==> config.mk <==
export PLATFORM = ihp-sg13g2
export DESIGN_NAME = floor_request_queue_flat
export DESIGN_NICKNAME = d
export VERILOG_FILES = /design/src/rtl/floor_request_queue_if.sv /design/src/rtl/floor_request_queue.sv /design/src/flat_wrapper.sv
export SDC_FILE = /design/constraint.sdc
export NUM_CORES = 1
export LEC_CHECK = 0
export BUFFER_PORTS_ARGS = -buffer_cell sg13g2_buf_2
export CAP_MARGIN = 20
export CORE_UTILIZATION = 40
export DETAILED_ROUTE_END_ITERATION = 16
export GPL_TIMING_DRIVEN = 0
export MAX_ROUTING_LAYER = Metal4
export SYNTH_ARGS = -nofsm -noshare
export SYNTH_HDL_FRONTEND = slang
export SYNTH_SLANG_ARGS = --single-unit
export TNS_END_PERCENT = 5
==> constraint.sdc <==
create_clock -name clk -period 1.45 [get_ports clk]
set_clock_uncertainty 0.05 [all_clocks]
set_input_delay 0 -clock clk [delete_from_list [all_inputs] [get_ports clk]]
set_output_delay 0 -clock clk [all_outputs]
set_load 0.005 [all_outputs]
==> src/rtl/floor_request_queue_if.sv <==
// Request/response bundle between the call-button side and floor_request_queue.
// Carries the pos0Mem/deletePos0 pair shared with floor_comparator.
interface floor_request_queue_if #(
  parameter int unsigned DEPTH   = 4,
  parameter int unsigned FLOOR_W = 2
);
  localparam int unsigned CNT_W = $clog2(DEPTH) + 1;

  logic               reqValid;
  logic [FLOOR_W-1:0] reqFloor;
  logic [FLOOR_W-1:0] actualFloor;
  logic               deletePos0;
  logic [FLOOR_W-1:0] pos0Mem;
  logic               empty;
  logic               full;
  logic [CNT_W-1:0]   count;
  logic               reqAccepted;
  logic               reqRejected;

  modport master (
    output reqValid, reqFloor, actualFloor, deletePos0,
    input  pos0Mem, empty, full, count, reqAccepted, reqRejected
  );

  modport slave (
    input  reqValid, reqFloor, actualFloor, deletePos0,
    output pos0Mem, empty, full, count, reqAccepted, reqRejected
  );
endinterface

==> src/rtl/floor_request_queue.sv <==
// Circular queue of distinct pending floor requests; head drives pos0Mem and is
// retired on each rising edge of deletePos0.
module floor_request_queue #(
  parameter int unsigned DEPTH   = 4,
  parameter int unsigned FLOOR_W = 2
) (
  input logic                  clk,
  input logic                  rst_n,
  floor_request_queue_if.slave bus
);
  localparam int unsigned PTR_W = $clog2(DEPTH);
  localparam int unsigned CNT_W = PTR_W + 1;

  logic [FLOOR_W-1:0] r_mem [DEPTH];
  logic [DEPTH-1:0]   r_vld;
  logic [PTR_W-1:0]   r_rd_ptr;
  logic [PTR_W-1:0]   r_wr_ptr;
  logic [CNT_W-1:0]   r_count;
  logic               r_del_prev;
  logic               r_acc;
  logic               r_rej;

  logic               w_empty;
  logic               w_full;
  logic               w_pop;
  logic               w_dup;
  logic               w_push;
  logic [CNT_W-1:0]   w_count_nxt;

  assign w_empty = (r_count == '0);
  assign w_full  = (r_count == CNT_W'(DEPTH));
  assign w_pop   = bus.deletePos0 & ~r_del_prev & ~w_empty;

  // The head being popped this cycle still counts as stored for duplicate checks.
  always_comb begin
    w_dup = 1'b0;
    for (int i = 0; i < DEPTH; i++) begin
      if (r_vld[i] && (r_mem[i] == bus.reqFloor)) w_dup = 1'b1;
    end
  end

  assign w_push = bus.reqValid & ~(w_full & ~w_pop) & ~w_dup
                & ~(w_empty & (bus.reqFloor == bus.actualFloor));

  assign w_count_nxt = r_count + {{(CNT_W-1){1'b0}}, w_push}
                               - {{(CNT_W-1){1'b0}}, w_pop};

  always_ff @(posedge clk or negedge rst_n) begin
    if (!rst_n) begin
      for (int i = 0; i < DEPTH; i++) r_mem[i] <= '0;
      r_vld      <= '0;
      r_rd_ptr   <= '0;
      r_wr_ptr   <= '0;
      r_count    <= '0;
      r_del_prev <= 1'b1;
      r_acc      <= 1'b0;
      r_rej      <= 1'b0;
    end else begin
      r_del_prev <= bus.deletePos0;
      r_acc      <= bus.reqValid & w_push;
      r_rej      <= bus.reqValid & ~w_push;
      r_count    <= w_count_nxt;
      if (w_pop) begin
        r_vld[r_rd_ptr] <= 1'b0;
        r_rd_ptr        <= r_rd_ptr + PTR_W'(1);
      end
      // Placed after the pop so a full-queue push into the freed slot wins.
      if (w_push) begin
        r_mem[r_wr_ptr] <= bus.reqFloor;
        r_vld[r_wr_ptr] <= 1'b1;
        r_wr_ptr        <= r_wr_ptr + PTR_W'(1);
      end
    end
  end

  // Idle queue reflects the car's own floor so the comparator sits in stop.
  assign bus.pos0Mem     = w_empty ? bus.actualFloor : r_mem[r_rd_ptr];
  assign bus.empty       = w_empty;
  assign bus.full        = w_full;
  assign bus.count       = r_count;
  assign bus.reqAccepted = r_acc;
  assign bus.reqRejected = r_rej;
endmodule

==> src/flat_wrapper.sv <==
// flat-port wrapper written by rule: the top's interface ports become plain ports
module floor_request_queue_flat 
#(
  parameter int unsigned DEPTH   = 4,
  parameter int unsigned FLOOR_W = 2
)
  (clk, rst_n, bus_reqValid, bus_reqFloor, bus_actualFloor, bus_deletePos0, bus_pos0Mem, bus_empty, bus_full, bus_count, bus_reqAccepted, bus_reqRejected);
  floor_request_queue_if #(.DEPTH(DEPTH), .FLOOR_W(FLOOR_W)) bus_i ();
  input logic clk;
  input logic rst_n;
  input wire logic [$bits(bus_i.reqValid)-1:0] bus_reqValid;
  input wire logic [$bits(bus_i.reqFloor)-1:0] bus_reqFloor;
  input wire logic [$bits(bus_i.actualFloor)-1:0] bus_actualFloor;
  input wire logic [$bits(bus_i.deletePos0)-1:0] bus_deletePos0;
  output wire logic [$bits(bus_i.pos0Mem)-1:0] bus_pos0Mem;
  output wire logic [$bits(bus_i.empty)-1:0] bus_empty;
  output wire logic [$bits(bus_i.full)-1:0] bus_full;
  output wire logic [$bits(bus_i.count)-1:0] bus_count;
  output wire logic [$bits(bus_i.reqAccepted)-1:0] bus_reqAccepted;
  output wire logic [$bits(bus_i.reqRejected)-1:0] bus_reqRejected;
  assign bus_i.reqValid = bus_reqValid;
  assign bus_i.reqFloor = bus_reqFloor;
  assign bus_i.actualFloor = bus_actualFloor;
  assign bus_i.deletePos0 = bus_deletePos0;
  assign bus_pos0Mem = bus_i.pos0Mem;
  assign bus_empty = bus_i.empty;
  assign bus_full = bus_i.full;
  assign bus_count = bus_i.count;
  assign bus_reqAccepted = bus_i.reqAccepted;
  assign bus_reqRejected = bus_i.reqRejected;
  floor_request_queue #(.DEPTH(DEPTH), .FLOOR_W(FLOOR_W)) u_core (.clk(clk), .rst_n(rst_n), .bus(bus_i));
endmodule
==> flow_summary.yaml, run 1 <==
worst_setup_path:
  crit_path_end_kind: "flop"
  worstPathMaxFanout: 6
  slowest_stage: "dlygate4sd3_1"
  r2r_end: "u_core.r_mem[6]"
  crit_type: "in2reg"
  crit_chain: "dlygate4sd3_1 -> buf_2 -> nand2_1 -> and3_1 -> or3_1 -> nor4_2 -> mux2_1"
  critPathRequiredTime_ps: 1480
  critPathMaxStageDelay_ps: 340
  critPathLaunchType: "input pin"
  reg2reg_slack_ps: 110
  crit_arrival_ps: 1410
  r2r_cells: 5
  r2r-start: "u_core.r_del_prev"
status:
  status: "complete, no violations"
grt:
  grt_pass1_vias: 1021
  grt_usage: 0.0654
  grt_max_degree: 9
  grt_first_pass_wirelength_um: 6290
  grt_overflow: 0
  antenna_found_initial: 0
floorplanning:
  num_tap_cells: 0
  die_y_um: 110
  die_w_um: 110
  core_area_um2: 5340
  die_area_um2: 12100
  num_rows: 19
  start_util: 0.419
  io_pins: 17
routing:
  finalWirelength_um: 3690
  vias: 911
  drt_iter0_drc: 61
  dr.pass1.iters: 4
  viasPerCell: 6.42
  wl_metal4_um: 108
  drc: 0
  metal3_length_um: 1730
  wl_per_cell_um: 26.0
  postRouteAntennaNets: 0
  metal2Wirelength_um: 1850
yosys:
  post_synth_num_cell_types: 29
  yosysWarnings: 1
  yosys.area.top_type: "dfrbpq_1"
  yosys-top-cells-area: "dfrbpq_1 (48%), xnor2_1 (9.1%), mux2_1 (6.5%)"
  netlist_area_um2: 2240
  synth_fp_nets: 118
  seq_area_frac_synth: 0.481
  synth-seq-cells: 22
  netlist.area_leader.share: 0.481
  ys.flop_type: "dfrbpq_1"
  syn-instance-count: 110
  synth.avg_cell_area_um2: 20.4
sta:
  finalCriticalPeriod_ps: 1380
  fin_ws_ps: 67.0
  slew_headroom: 0.890
  timing.fmax_mhz: 723
  drv_fanout: 0
  finalHoldViolCount: 0
  setup_viol: 0
  period_share: 0.954
  fin_tns_setup_ps: 0
  rsz0062_at_grt: "false"
  tightestPinTransition_ps: 275
  hold_slack_ps: 61.3
  slew_violations: 0
clock_network:
  htree_levels: 2
  clkTransAtPathRegs_ps: 40
  clkSinkCount: 22
  insertion_delay_ps: 190
  cts_tree: "done"
  clock_path_buffers: 2
  root_buffer: "buf_4"
  cts_buffers: 5
placement:
  post_dp_cell_area_um2: 2410
  io_buffer_count: 14
  dp_cells: 130
  dp_hpwl_um: 2780
  gp_congestion: 0.591
  preCtsSetupSlack_ps: 69.4
pwr:
  p_leak_nw: 190
  swShare: 0.273
  power_density_nw_per_um2: 1000
  power_switching_uw: 700
  power_frac_comb: 0.361
  p_clk_frac: 0.104
  seqPwrFrac: 0.535
  cell_internal_pwr_mw: 1.87
  vdd_drop_max_mv: 11.1
cells_and_area:
  diodes: 0
  fin_area_um2: 2570
  instances_no_fill: 142
  fill_cells: 300
  drive_gt1_frac: 0.204
  finalNetCount: 150
  syn2layout_area_growth_pct: 14.6
hold_path:
  hold_path.class: "in2async"
run:
  drv_cap: 0
## placed cells by master, fill, tap and decap left out
cell           count
and3_2             1
and4_1             4
mux2_2             2
nor2_1             4
xor2_1             1
xnor2_1           14
dfrbpq_1          22
a21o_1             2
nand4_1            1
nand3_1            7
and2_1             1
buf_2             14
dlygate4sd3_1      4
and3_1             1
or3_1              1
buf_4              6
nor3_2             2
nand2_1            5
inv_1              9
mux2_1             8
buf_1              9
a21oi_1            3
nor4_1             4
nor4_2             2
mux4_1             2
nand3b_1           1
buf_16             2
nand2b_1           3
o21ai_1            4
a221oi_1           1
nor3_1             2
## synth_stat cells (3+ instances only)
master    instances
nor4_1            4
o21ai_1           4
nor2_1            4
nand2_1           5
xnor2_1          14
inv_1             7
and4_1            4
dfrbpq_1         22
nand3_1           7
a21oi_1           3
mux2_1            8
nand2b_1          3
## area by class of cell
class	count	area [um^2]	share of cell area
plain buffers	5	120	0.0466
clock buffers	5	72.6	0.0283
clock inverters	2	10.9	0.00424
inverters	7	38.1	0.0148
multi-input cells	76	1010	0.392
flip-flops and latches	22	1080	0.420
repair buffers	25	243	0.0947
## critical path, delay by kind of cell
| family | cells | cell delay, ps |
|---|---|---|
| and+or+nand+nor | 4 | 760 |
| muxes | 1 | 210 |
| buffers and inverters | 2 | 420 |
## flip-flops by register name, indices dropped and copies added, names as in the netlist
register                count
u_core.r_mem                8
u_core.r_vld                4
u_core.bus.count            3
u_core.r_rd_ptr             2
u_core.r_wr_ptr             2
u_core.bus.reqAccepted      1
u_core.bus.reqRejected      1
u_core.r_del_prev           1
## repair_timing
| item | 4_1_cts | 5_1_grt |
|---|---|---|
| hold buffers | 4 | 0 |
| resized for setup | 0 | 0 |
| hold endpoints to repair | 4 | 0 |
| setup endpoints to repair | 0 | 4 |
| setup buffers | 0 | 1 |
## metal layers
layer | GRT usage | share of wire
Metal5 | - | 0
Metal4 | 0.00280 | 0.029
Metal3 | 0.0781 | 0.47
Metal2 | 0.111 | 0.50
## worst max-delay path by stage
stage                                   start  depth (start not counted)         endpoint
after floorplan           u_core.bus.count[0]                          6  u_core.r_mem[1]
after global placement    u_core.bus.count[2]                          5  u_core.r_mem[6]
after detailed placement      bus_reqFloor[1]                          7  u_core.r_mem[6]
after CTS                 u_core.bus.count[2]                          5  u_core.r_mem[6]
after global routing           bus_deletePos0                          7  u_core.r_mem[6]
final                          bus_deletePos0                          7  u_core.r_mem[6]
## cells by family after synthesis
family | count (synthesis) | share of synthesized area
AND/OR/NAND/NOR | 39 | 0.189
buffers and inverters | 12 | 0.0704
flip-flops | 22 | 0.481
XOR/XNOR | 15 | 0.0972
multiplexers | 12 | 0.117
AO/OA/AOI/OAI | 10 | 0.0462
## through the flow
stage	power (mW)	util
floorplan	2.02	-
global placement	2.25	0.443
detailed placement	2.29	0.451
CTS	2.58	0.479
global route	2.72	0.480
finish	2.57	0.480
## power groups by stage
stage / logic, mW / clock network, mW / registers [mW]
after detailed placement: 0.902 / 0 / 1.39
final: 0.925 / 0.268 / 1.37
after global placement: 0.872 / 0 / 1.38
after floorplan: 0.670 / 0 / 1.35
after global routing: 1.02 / 0.295 / 1.40
after CTS: 0.927 / 0.274 / 1.38
No activity file was read; power rests on OpenSTA's default activity.
==> inputs of run 2 (changes only) <==
- CELL_PAD_IN_SITES_DETAIL_PLACEMENT: default -> 1
- CELL_PAD_IN_SITES_GLOBAL_PLACEMENT: default -> 2
- PLACE_DENSITY_LB_ADDON: default -> 0.1
==> run 2 against run 1 <==
Global-route usage increased by 0.29 points. Sequential power about the same. Sequential cell count unchanged. Combinational power increased by 3.1%. Register-to-register slack improved by 30 ps. Non-clock buffer count increased by 4. Clock power decreased by 1%. Design area increased by 1.4%. Count of clock-buffer cells in the layout unchanged.
==> flow_summary.yaml, run 2 (synthesis gave the netlist of run 1 again) <==
worst_setup_path:
  crit_type: "reg2reg"
  critPathLaunchType: "flop"
  critPathRequiredTime_ps: 1480
  r2r_cells: 5
  crit_path_end_kind: "flop"
  worstPathMaxFanout: 8
  crit_arrival_ps: 1340
  reg2reg_slack_ps: 140
sta:
  period_share: 0.903
  tightestPinTransition_ps: 295
  slew_violations: 0
  finalCriticalPeriod_ps: 1310
  slew_headroom: 0.882
  drv_fanout: 0
  hold_slack_ps: 91.2
  finalHoldViolCount: 0
  setup_viol: 0
  timing.fmax_mhz: 763
  fin_ws_ps: 140
  fin_tns_setup_ps: 0
pwr:
  vdd_drop_max_mv: 9.05
  p_leak_nw: 177
  p_total_mw: 2.61
  power_density_nw_per_um2: 1000
cells_and_area:
  syn2layout_area_growth_pct: 16.2
  fin_area_um2: 2600
  final_common_cell: "dfrbpq_1"
  fill_cells: 351
  final_util: 0.487
  finalNetCount: 154
  top_register: "u_core.r_mem"
  diodes: 0
  drive_gt1_frac: 0.219
  final_cell_mix: "dfrbpq_1 (22), buf_2 (16), xnor2_1 (14)"
  instances_no_fill: 146
  largest_reg_flops: 8
placement:
  io_buffer_count: 14
  post_dp_cell_area_um2: 2410
  dp_hpwl_um: 3060
  gp_congestion: 0.573
  dp_cells: 130
  preCtsSetupSlack_ps: 22.2
hold_path:
  hold_path.class: "in2async"
run:
  drv_cap: 0
floorplanning:
  io_pins: 17
  num_rows: 19
  die_area_um2: 12100
  die_y_um: 110
  die_w_um: 110
  core_area_um2: 5340
  start_util: 0.419
  num_tap_cells: 0
routing:
  vias: 905
  drt_iter0_drc: 54
  wl_per_cell_um: 27.9
  dr.pass1.iters: 4
  viasPerCell: 6.20
  postRouteAntennaNets: 0
  finalWirelength_um: 4070
  drc: 0
grt:
  grt_max_degree: 9
  grt_overflow: 0
  grt.metal4_usage: 0
  antenna_found_initial: 0
  grtUsagemetal3: 0.0831
  grt_util_metal2: 0.116
  grt_usage: 0.0682
  grt_pass1_vias: 1007
  grt_first_pass_wirelength_um: 6430
  top_usage_layer: "Metal2"
clock_network:
  insertion_delay_ps: 190
  cts_tree: "done"
  clkTransAtPathRegs_ps: 50
  clock_path_buffers: 2
  root_buffer: "buf_4"
  clkSinkCount: 22
  htree_levels: 2
  cts_buffers: 5
status:
  status: "complete, no violations"
-- run 2: cell count changes in the layout (fill, tap and decap cells not counted) --
cell     change
nand2_2      +1
buf_1        +2
buf_2        +2
nand2_1      -1
-- run 2: layout make-up --
| type | instances | area, um^2 | area share |
|---|---|---|---|
| clock buffer | 5 | 72.6 | 0.0279 |
| clock inverter | 2 | 10.9 | 0.00418 |
| inverter | 7 | 38.1 | 0.0146 |
| timing repair buffer | 29 | 276 | 0.106 |
| sequential | 22 | 1080 | 0.414 |
| multi-input combinational | 76 | 1010 | 0.387 |
| buffer | 5 | 120 | 0.0460 |
-- run 2: path summary, 6_finish.rpt --
kind                                     startpoint              end
worst max register to register  u_core.bus.count[0]  u_core.r_mem[7]
worst min-delay path                          rst_n  u_core.r_mem[7]
min in group clk                 bus_actualFloor[1]   bus_pos0Mem[1]
max in group asynchronous                     rst_n  u_core.r_mem[5]
worst max-delay path            u_core.bus.count[0]  u_core.r_mem[7]
worst min register to register      u_core.r_vld[1]  u_core.r_vld[1]
-- run 2: what timing repair did --
| item | CTS | global route |
|---|---|---|
| hold endpoints to repair | 4 | 0 |
| setup buffers | 0 | 5 |
| gates resized for setup | 0 | 1 |
| setup endpoints to repair | 0 | 10 |
| hold buffers | 4 | 0 |
-- run 2: worst max-delay path, stage by stage, from the launching register on --
cell and delay, ps:
dfrbpq_1 270, nor2_1 100, and3_1 140, or3_1 210
nor4_2 220, mux2_1 210
-- run 2: layer usage --
layer   routed length [um]  share of wire
Metal5                   0              0
Metal4                  13         0.0032
Metal3                1860           0.46
Metal2                2200           0.54
-- run 2: report_power, final --
part | internal (mW) | switching (mW)
combinational | 0.537 | 0.417
sequential | 1.22 | 0.170
clock | 0.131 | 0.133
==> inputs of run 3 (changes only) <==
- clock period: 1.45 -> 1.3 ns (I/O delays scaled with it)
==> run 3 against run 2 <==
Combinational power grew 17%. Via count is 0.77% higher. Sequential share of layout area fell by 0.47 points. Worst hold slack worse by 55 ps. Sequential power rose by 13%. Routed wire length increased by 1.6%. Final cell count rose by 3.4%. Global-route usage grew 0.083 points. Maximum frequency up 3.3%. Register-to-register slack got worse by 110 ps. Clock power up 13%. Critical path type unchanged. Largest power group unchanged.
==> flow_summary.yaml, run 3 (synthesis gave the netlist of run 1 again) <==
routing:
  viasPerCell: 6.04
  finalWirelength_um: 4140
  postRouteAntennaNets: 0
  vias: 912
  dr.pass1.iters: 4
  drc: 0
  drt_iter0_drc: 51
  wl_per_cell_um: 27.4
floorplanning:
  die_w_um: 110
  num_rows: 19
  die_y_um: 110
  core_area_um2: 5340
  io_pins: 17
  start_util: 0.419
  die_area_um2: 12100
  num_tap_cells: 0
cells_and_area:
  final_common_cell: "buf_2"
  instances_no_fill: 151
  fill_cells: 349
  largest_reg_flops: 8
  final_util: 0.499
  syn2layout_area_growth_pct: 19.1
  finalNetCount: 159
  diodes: 0
  final_cell_mix: "buf_2 (18), xnor2_1 (14), dfrbpq_1 (14)"
  drive_gt1_frac: 0.305
  top_register: "u_core.r_mem"
placement:
  dp_hpwl_um: 3060
  gp_congestion: 0.573
  io_buffer_count: 14
  dp_cells: 130
sta:
  drv_fanout: 0
  timing.fmax_mhz: 789
  hold_slack_ps: 36.3
  finalHoldViolCount: 0
  slew_headroom: 0.878
  period_share: 0.975
  rsz0062_at_grt: "true"
  fin_tns_setup_ps: 0
  finalCriticalPeriod_ps: 1270
  setup_viol: 0
  tightestPinTransition_ps: 305
  slew_violations: 0
pwr:
  p_total_mw: 2.99
  power_density_nw_per_um2: 1120
  p_leak_nw: 173
  vdd_drop_max_mv: 7.00
grt:
  grt_max_degree: 9
  grt_first_pass_wirelength_um: 6540
  grt_pass1_vias: 1034
  grt_overflow: 0
  antenna_found_initial: 0
  grt_usage: 0.0691
clock_network:
  cts_tree: "done"
  clkTransAtPathRegs_ps: 40
  clkSinkCount: 22
  insertion_delay_ps: 190
  root_buffer: "buf_4"
  cts_buffers: 5
  clock_path_buffers: 2
  htree_levels: 2
worst_setup_path:
  worstPathMaxFanout: 8
  critPathRequiredTime_ps: 1320
  critPathLaunchType: "flop"
  crit_arrival_ps: 1290
  crit_type: "reg2reg"
  crit_path_end_kind: "flop"
status:
  status: "complete, no violations"
run:
  drv_cap: 0
hold_path:
  hold_path.class: "in2reg"
-- run 3: changes by cell type in the layout (fill, tap and decap cells not counted), sizes merged --
cell and change:
buf +5
-- run 3: metal layers --
layer / track usage / vias to the layer above / routed length [um]
Metal4: 0.00120 / 0 / 37
Metal5: - / - / 0
Metal1: - / 492 / -
Metal3: 0.0825 / 12 / 1850
Metal2: 0.119 / 408 / 2260
-- run 3: worst max-delay path, cell delays in order, from the launching register on --
cell and delay, ps:
dfrbpq_2 200, xnor2_1 110, nand3_1 80, and4_1 180, buf_4 120, and4_2 220
mux2_2 190
-- run 3: what timing repair did --
action | 4_1_cts | 5_1_grt
setup buffers | 4 | 6
hold endpoints to repair | 4 | 0
hold buffers | 4 | 0
gates resized for setup | 4 | 10
setup endpoints to repair | 9 | 15
pin swaps | 2 | 9
-- run 3: stage by stage --
stage	worst slack, ps	instance area (um^2)
floorplan	137	2240
detailed placement	-128	2410
finish	32.4	2670
CTS	17.5	2600
global placement	-80.8	2370
global route	-29.7	2670
-- run 3: report_power, final --
group          total (mW)  switching [mW]  internal (mW)
clock               0.298           0.151          0.146
sequential           1.57           0.191           1.38
combinational        1.12           0.478          0.646
total                2.99           0.821           2.17
-- run 3: worst paths after layout --
path | start | endpoint | slack, ps | cells after the start
worst max-delay path | u_core.r_mem[1] | u_core.r_mem[1] | 30 | 6
worst min-delay path | bus_deletePos0 | u_core.bus.count[2] | 40 | 4
worst max register to register | u_core.r_mem[1] | u_core.r_mem[1] | 30 | 6
worst min register to register | u_core.r_vld[0] | u_core.r_vld[0] | 260 | 2
max in group asynchronous | rst_n | u_core.r_mem[5] | 820 | 3
min in group asynchronous | rst_n | u_core.r_mem[7] | 90 | 2
-- run 3: cell type report --
cell class | instances | area, um^2 | area share
sequential | 22 | 1090 | 0.409
timing repair buffer | 34 | 323 | 0.121
multi-input combinational | 76 | 1010 | 0.379
buffer | 5 | 120 | 0.0449
clock buffer | 5 | 72.6 | 0.0272
inverter | 7 | 38.1 | 0.0143
clock inverter | 2 | 10.9 | 0.00408
